==> config.mk <==
export PLATFORM = ihp-sg13g2
export DESIGN_NAME = jtdsp16_sio_ctrl_flat
export DESIGN_NICKNAME = d
export VERILOG_FILES = /design/src/rtl/jtdsp16_sio_ctrl_if.sv /design/src/rtl/jtdsp16_sio_ctrl.sv /design/src/flat_wrapper.sv
export SDC_FILE = /design/constraint.sdc
export NUM_CORES = 1
export LEC_CHECK = 0
export ABC_AREA = 1
export BUFFER_PORTS_ARGS = -buffer_cell sg13g2_buf_2
export CORE_MARGIN = 20
export CORE_UTILIZATION = 49
export CTS_CLUSTER_DIAMETER = 30
export DETAILED_ROUTE_END_ITERATION = 10
export PLACE_DENSITY_LB_ADDON = 0.3
export SLEW_MARGIN = 20
export SYNTH_ARGS = -nofsm -noshare
export SYNTH_HDL_FRONTEND = slang
export SYNTH_SLANG_ARGS = --single-unit
==> constraint.sdc <==
create_clock -name clk -period 0.97 [get_ports clk]
set_input_delay 0.097 -clock clk [delete_from_list [all_inputs] [get_ports clk]]
set_output_delay 0.097 -clock clk [all_outputs]
set_load 0.02 [all_outputs]
==> src/rtl/jtdsp16_sio_ctrl_if.sv <==
// Sample-request, serial-output load and status signals of jtdsp16_sio_ctrl.
// slave is the scheduler; master is the producer/serial-unit side.
interface jtdsp16_sio_ctrl_if;
  logic [15:0] l_data;
  logic        l_valid;
  logic        l_ready;
  logic [15:0] r_data;
  logic        r_valid;
  logic        r_ready;
  logic        obe;
  logic        sio_imm_load;
  logic [2:0]  r_field;
  logic [15:0] long_imm;
  logic        busy;
  logic        err;
  logic        underrun;

  modport master (
    output l_data, l_valid, r_data, r_valid, obe,
    input  l_ready, r_ready, sio_imm_load, r_field, long_imm, busy, err, underrun
  );

  modport slave (
    input  l_data, l_valid, r_data, r_valid, obe,
    output l_ready, r_ready, sio_imm_load, r_field, long_imm, busy, err, underrun
  );
endinterface

==> src/rtl/jtdsp16_sio_ctrl.sv <==
// Feeds SIOC once, then SRTA+SDX loads per L/R sample; SRTA 1 ph1 after selection, SDX 1 ph1 later.
// *_ready drops while a holding register is full. Option macro: JTDSP16_SIO_ZERO_FILL_EN (strict L/R alternation with zero fill).
module jtdsp16_sio_ctrl #(
  parameter logic [15:0] SIOC_CFG = 16'h02E8,
  parameter logic [7:0]  ADDR_L   = 8'h00,
  parameter logic [7:0]  ADDR_R   = 8'h80,
  parameter int          TIMEOUT  = 255
) (
  input  logic                clk,
  input  logic                rst_n,
  input  logic                ph1,
  jtdsp16_sio_ctrl_if.slave   sio
);

  localparam logic [7:0] TMO_LAST = 8'(TIMEOUT - 1);

  typedef enum logic [2:0] {INIT, IDLE, LD_SRTA, LD_SDX, WAIT_BUSY, WAIT_EMPTY} state_t;

  state_t      state_q;
  logic        l_full_q, r_full_q;
  logic [15:0] l_hold_q, r_hold_q;
  logic        ptr_q;
  logic        sel_q;
  logic [7:0]  tmo_q;
  logic        load_q, busy_q, err_q;
  logic [2:0]  field_q;
  logic [15:0] imm_q;
  logic        pick, pick_vld;
  logic        l_cap, r_cap;
  logic [15:0] sel_dat;

  assign sio.l_ready      = !l_full_q;
  assign sio.r_ready      = !r_full_q;
  assign sio.sio_imm_load = load_q;
  assign sio.r_field      = field_q;
  assign sio.long_imm     = imm_q;
  assign sio.busy         = busy_q;
  assign sio.err          = err_q;

  assign l_cap   = sio.l_valid && !l_full_q && ph1;
  assign r_cap   = sio.r_valid && !r_full_q && ph1;
  assign sel_dat = sel_q ? r_hold_q : l_hold_q;

`ifdef JTDSP16_SIO_ZERO_FILL_EN
  logic [3:0] idle_q;
  logic       zf_q, und_q;
  logic       ptr_full;

  assign ptr_full     = ptr_q ? r_full_q : l_full_q;
  assign sio.underrun = und_q;

  // The expected channel is always served; an empty one is replaced by zero after 16 idle ph1.
  always_comb begin
    pick     = ptr_q;
    pick_vld = ptr_full || (idle_q == 4'd15);
  end
`else
  assign sio.underrun = 1'b0;

  // Work-conserving: the pointer only arbitrates when both channels are waiting.
  always_comb begin
    pick     = (l_full_q && r_full_q) ? ptr_q : !l_full_q;
    pick_vld = l_full_q || r_full_q;
  end
`endif

  always_ff @(posedge clk or negedge rst_n) begin
    if (!rst_n) begin
      state_q  <= INIT;
      l_full_q <= 1'b0;
      r_full_q <= 1'b0;
      l_hold_q <= 16'h0000;
      r_hold_q <= 16'h0000;
      ptr_q    <= 1'b0;
      sel_q    <= 1'b0;
      tmo_q    <= 8'd0;
      load_q   <= 1'b0;
      field_q  <= 3'd0;
      imm_q    <= 16'h0000;
      busy_q   <= 1'b1;
      err_q    <= 1'b0;
`ifdef JTDSP16_SIO_ZERO_FILL_EN
      idle_q   <= 4'd0;
      zf_q     <= 1'b0;
      und_q    <= 1'b0;
`endif
    end else begin
      if (l_cap) begin
        l_full_q <= 1'b1;
        l_hold_q <= sio.l_data;
      end
      if (r_cap) begin
        r_full_q <= 1'b1;
        r_hold_q <= sio.r_data;
      end
      if (ph1) begin
        load_q <= 1'b0;
`ifdef JTDSP16_SIO_ZERO_FILL_EN
        und_q  <= 1'b0;
`endif
        case (state_q)
          INIT: begin
            load_q  <= 1'b1;
            field_q <= 3'd0;
            imm_q   <= SIOC_CFG;
            busy_q  <= 1'b0;
            state_q <= IDLE;
          end
          IDLE: begin
            if (pick_vld) begin
              sel_q   <= pick;
              busy_q  <= 1'b1;
              state_q <= LD_SRTA;
`ifdef JTDSP16_SIO_ZERO_FILL_EN
              ptr_q   <= !ptr_q;
              zf_q    <= !ptr_full;
              idle_q  <= 4'd0;
            end else begin
              idle_q  <= idle_q + 4'd1;
`else
              if (l_full_q && r_full_q) ptr_q <= !ptr_q;
`endif
            end
          end
          LD_SRTA: begin
            load_q  <= 1'b1;
            field_q <= 3'd1;
            imm_q   <= {8'h00, (sel_q ? ADDR_R : ADDR_L)};
            state_q <= LD_SDX;
          end
          LD_SDX: begin
            load_q  <= 1'b1;
            field_q <= 3'd2;
            tmo_q   <= 8'd0;
            state_q <= WAIT_BUSY;
`ifdef JTDSP16_SIO_ZERO_FILL_EN
            imm_q   <= zf_q ? 16'h0000 : sel_dat;
            und_q   <= zf_q;
            if (!zf_q) begin
              if (sel_q) r_full_q <= 1'b0;
              else       l_full_q <= 1'b0;
            end
`else
            imm_q   <= sel_dat;
            if (sel_q) r_full_q <= 1'b0;
            else       l_full_q <= 1'b0;
`endif
          end
          WAIT_BUSY: begin
            tmo_q <= tmo_q + 8'd1;
            if (!sio.obe) begin
              state_q <= WAIT_EMPTY;
            end else if (tmo_q == TMO_LAST) begin
              err_q   <= 1'b1;
              busy_q  <= 1'b0;
              state_q <= IDLE;
            end
          end
          WAIT_EMPTY: begin
            tmo_q <= tmo_q + 8'd1;
            if (sio.obe || (tmo_q == TMO_LAST)) begin
              // A word still shifting at the deadline is written off as lost.
              if (!sio.obe) err_q <= 1'b1;
              busy_q  <= 1'b0;
              state_q <= IDLE;
            end
          end
          default: begin
            busy_q  <= 1'b0;
            state_q <= IDLE;
          end
        endcase
      end
    end
  end

endmodule
==> src/flat_wrapper.sv <==
// flat-port wrapper written by rule: the top's interface ports become plain ports
module jtdsp16_sio_ctrl_flat 
#(
  parameter logic [15:0] SIOC_CFG = 16'h02E8,
  parameter logic [7:0]  ADDR_L   = 8'h00,
  parameter logic [7:0]  ADDR_R   = 8'h80,
  parameter int          TIMEOUT  = 255
)
  (clk, rst_n, ph1, sio_l_data, sio_l_valid, sio_r_data, sio_r_valid, sio_obe, sio_l_ready, sio_r_ready, sio_sio_imm_load, sio_r_field, sio_long_imm, sio_busy, sio_err, sio_underrun);
  jtdsp16_sio_ctrl_if sio_i ();
  input  logic clk;
  input  logic rst_n;
  input  logic ph1;
  input wire logic [$bits(sio_i.l_data)-1:0] sio_l_data;
  input wire logic [$bits(sio_i.l_valid)-1:0] sio_l_valid;
  input wire logic [$bits(sio_i.r_data)-1:0] sio_r_data;
  input wire logic [$bits(sio_i.r_valid)-1:0] sio_r_valid;
  input wire logic [$bits(sio_i.obe)-1:0] sio_obe;
  output wire logic [$bits(sio_i.l_ready)-1:0] sio_l_ready;
  output wire logic [$bits(sio_i.r_ready)-1:0] sio_r_ready;
  output wire logic [$bits(sio_i.sio_imm_load)-1:0] sio_sio_imm_load;
  output wire logic [$bits(sio_i.r_field)-1:0] sio_r_field;
  output wire logic [$bits(sio_i.long_imm)-1:0] sio_long_imm;
  output wire logic [$bits(sio_i.busy)-1:0] sio_busy;
  output wire logic [$bits(sio_i.err)-1:0] sio_err;
  output wire logic [$bits(sio_i.underrun)-1:0] sio_underrun;
  assign sio_i.l_data = sio_l_data;
  assign sio_i.l_valid = sio_l_valid;
  assign sio_i.r_data = sio_r_data;
  assign sio_i.r_valid = sio_r_valid;
  assign sio_i.obe = sio_obe;
  assign sio_l_ready = sio_i.l_ready;
  assign sio_r_ready = sio_i.r_ready;
  assign sio_sio_imm_load = sio_i.sio_imm_load;
  assign sio_r_field = sio_i.r_field;
  assign sio_long_imm = sio_i.long_imm;
  assign sio_busy = sio_i.busy;
  assign sio_err = sio_i.err;
  assign sio_underrun = sio_i.underrun;
  jtdsp16_sio_ctrl #(.SIOC_CFG(SIOC_CFG), .ADDR_L(ADDR_L), .ADDR_R(ADDR_R), .TIMEOUT(TIMEOUT)) u_core (.clk(clk), .rst_n(rst_n), .ph1(ph1), .sio(sio_i));
endmodule
==> results.md, run 1 <==
* GR Overflow Total at 0
* PD cells at 1370 mW/mm²
* Reg clk slew, reported paths at 0.03 ns
* ANT nets after route at 0
* Worst-skew pair later-pin latency at 0.33 ns
* Tcrit/Tclk final at 0.988
* Via/cell ratio at 5.50
* Failing checks: max-fanout violations
* Largest area contributor in the netlist: dfrbpq_1
* Fin crit period at 0.958 ns
* Final setup vio count at 0
* Yosys warnings at 1
* Ys flop type: dfrbpq_1
* Final Hold Fails at 0
* Critical Path Sink Type: flip-flop
* CTS tree: done
* Max-fanout violation count at 1
* Initial DRC Count at 127
* CP required at 1.18 ns
* Full die area at 0.0212 mm²
* RSZ-0062 raised after global routing: yes
* Reg2reg start: u_core.tmo_q[6]
* FF-to-FF path depth at 7
* CP arrival at 1.17 ns
* Worst Hold Path Cells at 3
* Cell Rows at 27
* Flop-to-flop setup slack at 0.01 ns
* HP Class: in2reg
* Clock root buffer: buf_4
* Drc violations at 0
* Metal3 wire length at 4740 µm
* Syn_area_per_cell at 18.3 µm²
* Critical path, cell by cell: nand2_1 > nor2_2 > nand2_2 > a21oi_2 > buf_1 > nand4_1 > nand2_1
* All-Layer GR Usage at 0.0731
* N_taps at 0
* Total CTS buffers at 17
* Worst-margin pin slew at 0.231 ns
* Worst rel slew slack at 0.908
* Maximum vdd drop at 19800 µV
* Design Area, Final at 0.00753 mm²
* N_diodes at 0
* Max cap viols at 0
* DRT Pass-1 Iters at 4
* Most common cell on crit path: nand2_1
* Clock sink count at 68
* Port bufs at 60
* Slew Limit Fails at 0
* CP top delay family: simple AND/OR/NAND/NOR gates
* Number of global-route vias before repair at 2656
* FILL cells at 465
* Core Area at 0.0107 mm²
* Worst r2r dst: u_core.state_q[2]
* Via count at 2591
* First-pass GRT wire length at 17500 µm
* Initial antenna violation count at 0
* CP Max Fanout at 4
* Largest net degree at the start of global routing at 17
* Gpl congestion at 0.524
* CP Class: reg2reg
* Starting Density at 0.510
* Synth unique cells at 28
* Share of layout cells above drive strength 1 at 0.270
* Post-synth top area share at 0.609
* Cell Area, Placed at 0.00634 mm²
* DP Wirelength at 8150 µm
* DR WL Metal4 at 377 µm
* Wire per inst at 24.0 µm
* Hold Path Sink: u_core.r_full_q
* CP bufs+invs at 1
* Crit path launch type: flip-flop
* Hold_sp: sio_r_valid
* FF+latch count, synth at 68
* Critical Path Max Stage Delay at 0.18 ns
* Outcome: finished, violations left
* Drt total wl at 11300 µm
* Maximum clock path buffer count at 2
* Post-route Metal2 wirelength at 6200 µm
* Sequential share of the synthesized area at 0.609
* I/O pin total at 63
* Setup slack after placement at -0.0484 ns
* Layout Nets at 499
* Area grow syn2layout at 37.6%
* Leakage at 266 nW
* Setup slack after layout at 0.0118 ns
* Die width at 146 µm
* Die height at 146 µm
* Cells taking the most area after synthesis: dfrbpq_1 61%, mux2_1 7.6%, nand2_1 5.7%
* Achievable frequency at 1040 MHz
* H-tree levels at 4
* Cell area after synthesis at 0.00547 mm²
* Clock Skews at 0.00836 ns
* CP max-delay cell: dfrbpq_1
* Syn Inst Count at 299
## metal layers
layer   part of all wire  GRT usage
Metal5           0.00053          0
Metal4             0.033   0.000216
Metal3              0.42      0.111
Metal2              0.55      0.191
## worst max path at each step
stage	from	end	depth (start not counted)
floorplan	u_core.state_q[2]	u_core.tmo_q[7]	7
global placement	u_core.tmo_q[3]	u_core.state_q[1]	7
detailed placement	u_core.state_q[0]	u_core.sio.long_imm[4]	6
CTS	u_core.state_q[2]	u_core.tmo_q[1]	7
global route	u_core.state_q[2]	u_core.sio.long_imm[15]	8
finish	u_core.tmo_q[6]	u_core.state_q[2]	7
## layout make-up
cell class	count	area, µm²	share of cell area
Clock inverter	12	65.3	0.00867
Sequential cell	68	3340	0.444
Clock buffer	17	392	0.0520
Timing Repair Buffer	154	1630	0.217
Inverter	33	200	0.0265
Tie cell	2	14.5	0.00193
Multi-Input combinational cell	185	1890	0.250
## sequential cells by signal (all words and copies together) (netlist names), 2 cells and up
name and count:
u_core.l_hold_q 16, u_core.sio.long_imm 16, u_core.r_hold_q 16, u_core.sio.r_field 2
u_core.state_q 3, u_core.tmo_q 8
## placed cells by master, fill, tap and decap left out
cell type,instances
inv_1,42
inv_4,1
inv_8,1
xnor2_1,1
nand3b_1,1
a21oi_2,1
a22oi_1,8
nor3_1,7
dlygate4sd3_1,35
nor3_2,1
o21ai_1,15
a21o_1,4
dfrbpq_2,5
tielo,2
buf_4,8
dfrbpq_1,63
buf_2,72
nor2b_1,1
nor2_2,10
buf_8,17
nand2_2,10
a21oi_1,24
inv_2,1
nand4_1,3
buf_1,39
nor2_1,19
nand2_1,36
mux2_1,23
a221oi_1,1
and2_1,1
nand2b_1,3
nand3_1,16
## repair_timing
item / 4_1_cts / 5_1_grt
hold buffers: 34 / 1
setup buffers: 1 / 7
hold endpoints to repair: 34 / 1
gates cloned: 0 / 0
setup endpoints to repair: 33 / 42
resized for setup: 8 / 23
pin swaps: 0 / 5
## Yosys cell counts, types with 3 or more instances
cell type and number:
dfrbpq_1 68, nand2_1 43, inv_1 30, nor2_1 25, a21oi_1 24, mux2_1 23, nand3_1 16, o21ai_1 15
a22oi_1 8, nor3_1 8, buf_1 7, a21o_1 4, buf_2 4, nor2_2 4, nand2_2 3, nand2b_1 3
nand4_1 3
## worst min-delay path: stages
cell and delay, ns:
buf_2 0.07, a21oi_1 0.09, nor2_1 0.04
## logic make-up (layout without fill, tap and decap cells)
group           count (synthesis)  after routing  share of synthesized area
compound gates                 53             53                     0.0951
xor+xnor                        1              1                    0.00265
buf+inv                        45            216                     0.0551
flops                          68             68                      0.609
mux                            23             23                     0.0763
other cells                     1              2                    0.00133
simple gates                  108            108                      0.161
## power breakdown
part           internal, W  switching [W]
combinational      0.00114        0.00129
sequential         0.00541       0.000413
clock              0.00128       0.000799
total              0.00783        0.00250
## metrics by stage
| step | total power [W] | TNS (ns) | util | instances | hold WS [ns] |
|---|---|---|---|---|---|
| 5_1_grt | 0.0108 | -0.207 | 0.702 | 471 | 0.0268 |
| 2_1_floorplan | 0.00715 | 0 | - | 300 | 0.194 |
| 4_1_cts | 0.0103 | 0 | 0.688 | 463 | 0.00491 |
| 6_report | 0.0103 | 0 | 0.702 | 471 | 0.0147 |
| 3_5_place_dp | 0.00806 | -0.246 | 0.591 | 399 | 0.277 |
| 3_3_place_gp | 0.00799 | -0.0214 | 0.591 | 399 | 0.273 |
No activity file was read; power rests on OpenSTA's default activity.
==> inputs of run 2 (changes only) <==
--- a/config.mk
+++ b/config.mk
@@ -8,7 +8,7 @@
 export ABC_AREA = 1
 export BUFFER_PORTS_ARGS = -buffer_cell sg13g2_buf_2
 export CORE_MARGIN = 20
-export CORE_UTILIZATION = 49
+export CORE_UTILIZATION = 50
 export CTS_CLUSTER_DIAMETER = 30
 export DETAILED_ROUTE_END_ITERATION = 10
 export PLACE_DENSITY_LB_ADDON = 0.3
==> constraint.sdc (replaced) <==
create_clock -name clk -period 1 [get_ports clk]
set_input_delay 0.1 -clock clk [delete_from_list [all_inputs] [get_ports clk]]
set_output_delay 0.1 -clock clk [all_outputs]
set_load 0.02 [all_outputs]
==> results.md, run 2 (synthesis results as in run 1) <==
* Cell Rows at 26 (-3.7%)
* Metal3 wire length at 4700 µm (-0.87%)
* HP Class: in2reg
* ANT nets after route at 0 (unchanged)
* Crit path launch type: flip-flop
* Gpl congestion at 0.541 (+3.2%)
* Critical Path Sink Type: flip-flop
* Clock Skews at 0.00227 ns (-0.00609 ns)
* Final Util at 0.724 (+0.0218)
* Failing checks: max-fanout violations
* Drc violations at 0 (unchanged)
* DRT Pass-1 Iters at 4 (unchanged)
* I/O pin total at 63 (unchanged)
* Number of global-route vias before repair at 2623 (-1.2%)
* Port bufs at 60 (unchanged)
* Drt total wl at 11100 µm (-1.7%)
* Max cap viols at 0 (unchanged)
* Initial DRC Count at 115 (-9.4%)
* Share of layout cells above drive strength 1 at 0.255 (-0.0142)
* Layout Nets at 486 (-2.6%)
* First-pass GRT wire length at 17200 µm (-1.8%)
* CP Class: reg2reg
* Final Hold Fails at 0 (unchanged)
* Via/cell ratio at 5.57 (+1.2%)
* Setup slack after layout at 0.0364 ns (+0.0245 ns)
* Maximum clock path buffer count at 2 (unchanged)
* GR Overflow Total at 0 (unchanged)
* Maximum vdd drop at 13400 µV (-32%)
* Die height at 145 µm (-0.73%)
* Max-fanout violation count at 1 (unchanged)
* Worst-margin pin slew at 0.189 ns (-0.0429 ns)
* N_taps at 0 (unchanged)
* Hold_ws at 0.0204 ns (+0.00570 ns)
* Initial antenna violation count at 0 (unchanged)
* Starting Density at 0.534 (+0.0245)
* Largest net degree at the start of global routing at 17 (unchanged)
* Outcome: finished, violations left
* Post-route Metal2 wirelength at 6110 µm (-1.5%)
* CP Max Fanout at 5 (+1)
* H-tree levels at 4 (unchanged)
* Worst rel slew slack at 0.925 (+0.0171)
* Fin crit period at 0.964 ns (+0.00547 ns)
* Core Area at 0.0102 mm² (-4.6%)
* DP Wirelength at 7930 µm (-2.7%)
* Tcrit/Tclk final at 0.964 (-0.0242)
* DR WL Metal4 at 318 µm (-16%)
* Clock sink count at 68 (unchanged)
* RSZ-0062 raised after global routing: yes
* Clock root buffer: buf_4
* Final setup vio count at 0 (unchanged)
* Flop-to-flop setup slack at 0.04 ns (+0.02 ns)
* FILL cells at 435 (-6.5%)
* N_diodes at 0 (unchanged)
* Reg clk slew, reported paths at 0.03 ns (about the same)
* Via count at 2549 (-1.6%)
* Full die area at 0.0209 mm² (-1.4%)
* Final setup TNS at 0 ns (unchanged)
* CP required at 1.20 ns (+0.02 ns)
* Worst-skew pair later-pin latency at 0.33 ns (about the same)
* Commonest non-fill, non-tap cell in the layout: buf_2
* Achievable frequency at 1040 MHz (-0.57%)
* Wire per inst at 24.3 µm (+1.0%)
* Leakage at 238 nW (-11%)
* Die width at 145 µm (-0.73%)
* CP arrival at 1.17 ns (about the same)
* All-Layer GR Usage at 0.0733 (+0.000241)
* PD cells at 1340 mW/mm² (-2.1%)
* Setup slack after placement at 0.0109 ns (+0.0592 ns)
* Total CTS buffers at 17 (unchanged)
* Most frequent cells in the layout: 69 x buf_2, 65 x dfrbpq_1, 42 x inv_1
* Area grow syn2layout at 35.4%
* Slew Limit Fails at 0 (unchanged)
* CTS tree: done
## run 2: path summary, 6_finish.rpt
path / startpoint / to / cells after the start
setup / recovery: u_core.state_q[2] / u_core.sio.long_imm[15] / 8
min in group asynchronous: rst_n / u_core.l_hold_q[4] / 2
hold / removal: sio_r_valid / u_core.r_full_q / 3
max in group asynchronous: rst_n / u_core.r_hold_q[10] / 4
setup reg to reg: u_core.state_q[2] / u_core.sio.long_imm[15] / 8
hold reg to reg: u_core.sio.err / u_core.sio.err / 1
## run 2: per-layer routing
metal	GRT usage	part of all wire
Metal5	0	0
Metal2	0.190	0.55
Metal3	0.112	0.42
Metal4	0.00153	0.029
## run 2: cell type report
type                    count  area (µm²)  area share
clock inverters            12        65.3     0.00882
inverters                  33         203      0.0274
repair buffers            141        1530       0.206
clock buffers              17         392      0.0529
flip-flops and latches     68        3340       0.450
tie cells                   2        14.5     0.00196
multi-input cells         185        1870       0.253
## run 2: power breakdown
part | switching (W) | internal [W] | total (W)
clock network | 0.000753 | 0.00124 | 0.00199
logic | 0.00124 | 0.00107 | 0.00230
registers | 0.000412 | 0.00524 | 0.00565
## run 2: what timing repair did
action / CTS / global route
setup buffers: 0 / 7
endpoints found under the hold margin: 35 / 0
hold buffers: 34 / 0
pin swaps: 0 / 6
gates resized for setup: 1 / 22
setup endpoints to repair: 2 / 24
## run 2: per-stage QoR
| step | instances | cell area (µm²) | total power (W) |
|---|---|---|---|
| after global routing | 458 | 7410 | 0.0104 |
| after floorplan | 300 | 5480 | 0.00693 |
| after detailed placement | 388 | 6250 | 0.00780 |
| after global placement | 388 | 6250 | 0.00772 |
| final | 458 | 7410 | 0.00995 |
| after CTS | 451 | 7270 | 0.00989 |
## run 2: critical path, cell delays in order (launching register included)
cell	delay [ns]
dfrbpq_2	0.22
inv_8	0.03
nand2_2	0.05
nor2_2	0.08
nand2_2	0.11
nor2_2	0.12
buf_2	0.13
a22oi_1	0.06
o21ai_1	0.04
==> inputs of run 3 (changes only) <==
==> constraint.sdc (replaced) <==
create_clock -name clk -period 1 [get_ports clk]
set_input_delay 0 -clock clk [delete_from_list [all_inputs] [get_ports clk]]
set_output_delay 0 -clock clk [all_outputs]
set_load 0.02 [all_outputs]
==> results.md, run 3 (synthesis results as in run 1) <==
* Outcome: finished, violations left
* Failing checks: max-fanout violations, negative setup slack
* CP max-delay cell: dfrbpq_2
* Max cap viols at 0 (unchanged)
* Final setup vio count at 1 (+1)
* Area grow syn2layout at 37.3%
* Largest net degree at the start of global routing at 17 (unchanged)
* Via/cell ratio at 5.54 (-0.49%)
* Final Hold Fails at 0 (unchanged)
* Setup slack after layout at -0.00662 ns (-0.0430 ns)
* PD cells at 1340 mW/mm² (-0.55%)
* Reg clk slew, reported paths at 0.03 ns (about the same)
* N_diodes at 0 (unchanged)
* Maximum vdd drop at 10100 µV (-24%)
* Die width at 145 µm (unchanged)
* Reg power frac at 0.562 (-0.006)
* CP arrival at 1.21 ns (+0.04 ns)
* Tcrit/Tclk final at 1.01 (+0.0430)
* Clock root buffer: buf_4
* Reg2reg start: u_core.state_q[2]
* Slew Limit Fails at 0 (unchanged)
* Clock Skews at 0.00441 ns (+0.00215 ns)
* Initial antenna violation count at 0 (unchanged)
* DR WL Metal4 at 262 µm (-18%)
* Most frequent cells in the layout: 75 x buf_2, 62 x dfrbpq_1, 42 x inv_1
* Gpl congestion at 0.542 (about the same)
* Max-fanout violation count at 1 (unchanged)
* Worst Hold Path Cells at 3 (unchanged)
* CP Max Fanout at 5 (unchanged)
* Initial DRC Count at 136 (+18%)
* Worst r2r dst: u_core.tmo_q[7]
* Total CTS buffers at 17 (unchanged)
* Leakage at 235 nW (-0.97%)
* Maximum clock path buffer count at 2 (unchanged)
* CTS tree: done
* Cell Rows at 26 (unchanged)
* Clock sink count at 68 (unchanged)
* Logic gate share of total power at 0.237 (+0.005)
* Core Area at 0.0102 mm² (unchanged)
* Port bufs at 60 (unchanged)
* Commonest non-fill, non-tap cell in the layout: buf_2
* Most common cell on crit path: nor2_2
* Fin cells at 470 (+2.6%)
* P_int at 0.00761 W (+0.90%)
* Worst-skew pair later-pin latency at 0.33 ns (about the same)
* DRT Pass-1 Iters at 4 (unchanged)
* HP Class: in2reg
* Metal3 wire length at 4710 µm (+0.36%)
* Via count at 2603 (+2.1%)
* Sw Share at 0.241 (-0.000256)
* Final setup TNS at -0.00662 ns (-0.00662 ns)
* RSZ-0062 raised after global routing: yes
* First-pass GRT wire length at 16800 µm (-2.2%)
* All-Layer GR Usage at 0.0716 (-0.00175)
* Worst rel slew slack at 0.912 (-0.0133)
* CP Class: reg2reg
* Hold_sp: ph1
* Critical Path Sink Type: flip-flop
* Achievable frequency at 993 MHz (-4.3%)
* Clock Power Share at 0.201 (about the same)
* Full die area at 0.0209 mm² (unchanged)
* FF-to-FF path depth at 7 (-1)
* Sw power at 0.00242 W (+0.76%)
* I/O pin total at 63 (unchanged)
* H-tree levels at 4 (unchanged)
* Die height at 145 µm (unchanged)
* Flop-to-flop setup slack at -0.007 ns (-0.04 ns)
* GR Overflow Total at 0 (unchanged)
* Fin crit period at 1.01 ns (+0.0430 ns)
* Wire per inst at 24.4 µm (+0.29%)
* DP Wirelength at 8000 µm (+0.86%)
* Placed cell count at 389 (+0.26%)
* Share of layout cells above drive strength 1 at 0.260 (+0.00412)
* Final Power at 0.0100 W (+0.87%)
* Crit path launch type: flip-flop
* Drt total wl at 11500 µm (+2.9%)
* FILL cells at 426 (-2.1%)
* CP required at 1.20 ns (about the same)
* ANT nets after route at 0 (unchanged)
* Critical Path Max Stage Delay at 0.23 ns (about the same)
* N_taps at 0 (unchanged)
* Drc violations at 0 (unchanged)
* Worst-margin pin slew at 0.222 ns (+0.0332 ns)
* Hold Path Sink: u_core.sio.sio_imm_load
* Post-route Metal2 wirelength at 6480 µm (+5.9%)
* Number of global-route vias before repair at 2677 (+2.1%)
* Critical path, cell by cell: inv_8 > nor2_2 > nand2_2 > nor2_2 > nand2b_1 > o21ai_1 > a21oi_1
* Starting Density at 0.534 (unchanged)
* Layout Nets at 498 (+2.5%)
-- run 3: worst max path at each step --
| stage | from | end | depth (start not counted) |
|---|---|---|---|
| 3_5_place_dp | u_core.state_q[2] | u_core.tmo_q[7] | 7 |
| 4_1_cts | u_core.tmo_q[3] | u_core.state_q[2] | 7 |
| 5_1_grt | u_core.state_q[2] | u_core.tmo_q[7] | 7 |
| 3_3_place_gp | u_core.tmo_q[3] | u_core.state_q[2] | 7 |
| 6_report | u_core.state_q[2] | u_core.tmo_q[7] | 7 |
| 2_1_floorplan | u_core.state_q[2] | u_core.tmo_q[7] | 7 |
-- run 3: final cells by class --
cell class	instances	area, µm²	share of cell area
timing repair buffer	153	1640	0.219
inverter	33	200	0.0266
clock inverter	12	65.3	0.00869
tie	2	14.5	0.00193
multi-input combinational	185	1860	0.247
sequential	68	3340	0.445
clock buffer	17	392	0.0522
-- run 3: critical path, delay by kind of cell (launching register included) --
kind / cells / cell delay, ns
flip-flops: 1 / 0.23
AO/OA/AOI/OAI: 2 / 0.26
buffers and inverters: 1 / 0.04
AND/OR/NAND/NOR: 4 / 0.36
-- run 3: power groups by stage --
stage          logic, W  clock network (W)  registers [W]
6_report        0.00238            0.00201        0.00564
5_1_grt         0.00261            0.00216        0.00572
4_1_cts         0.00226            0.00203        0.00563
3_5_place_dp    0.00213                  0        0.00566
3_3_place_gp    0.00209                  0        0.00563
2_1_floorplan   0.00119                  0        0.00574
-- run 3: timing repair --
action,CTS,global route
setup endpoints to repair,5,35
hold endpoints to repair,37,0
hold buffers,37,0
resized for setup,3,16
pin swaps,3,10
setup buffers,1,14
-- run 3: stage by stage --
| stage | cell area [µm²] | utilization | hold WS, ns | setup slack, ns |
|---|---|---|---|---|
| global placement | 6250 | 0.611 | 0.177 | 0.0191 |
| detailed placement | 6250 | 0.611 | 0.177 | -0.0348 |
| global route | 7510 | 0.734 | 0.00830 | -0.0656 |
| finish | 7510 | 0.734 | 0.00929 | -0.00662 |
| floorplan | 5480 | - | 0.0970 | 0.0790 |
| CTS | 7330 | 0.716 | 0.00405 | 0.00241 |
-- run 3: routing by layer --
layer / up-vias / track usage / part of all wire
Metal1: 1378 / - / -
Metal2: 1163 / 0.187 / 0.57
Metal3: 62 / 0.109 / 0.41
Metal4: 0 / 0 / 0.023
Metal5: - / 0 / 0
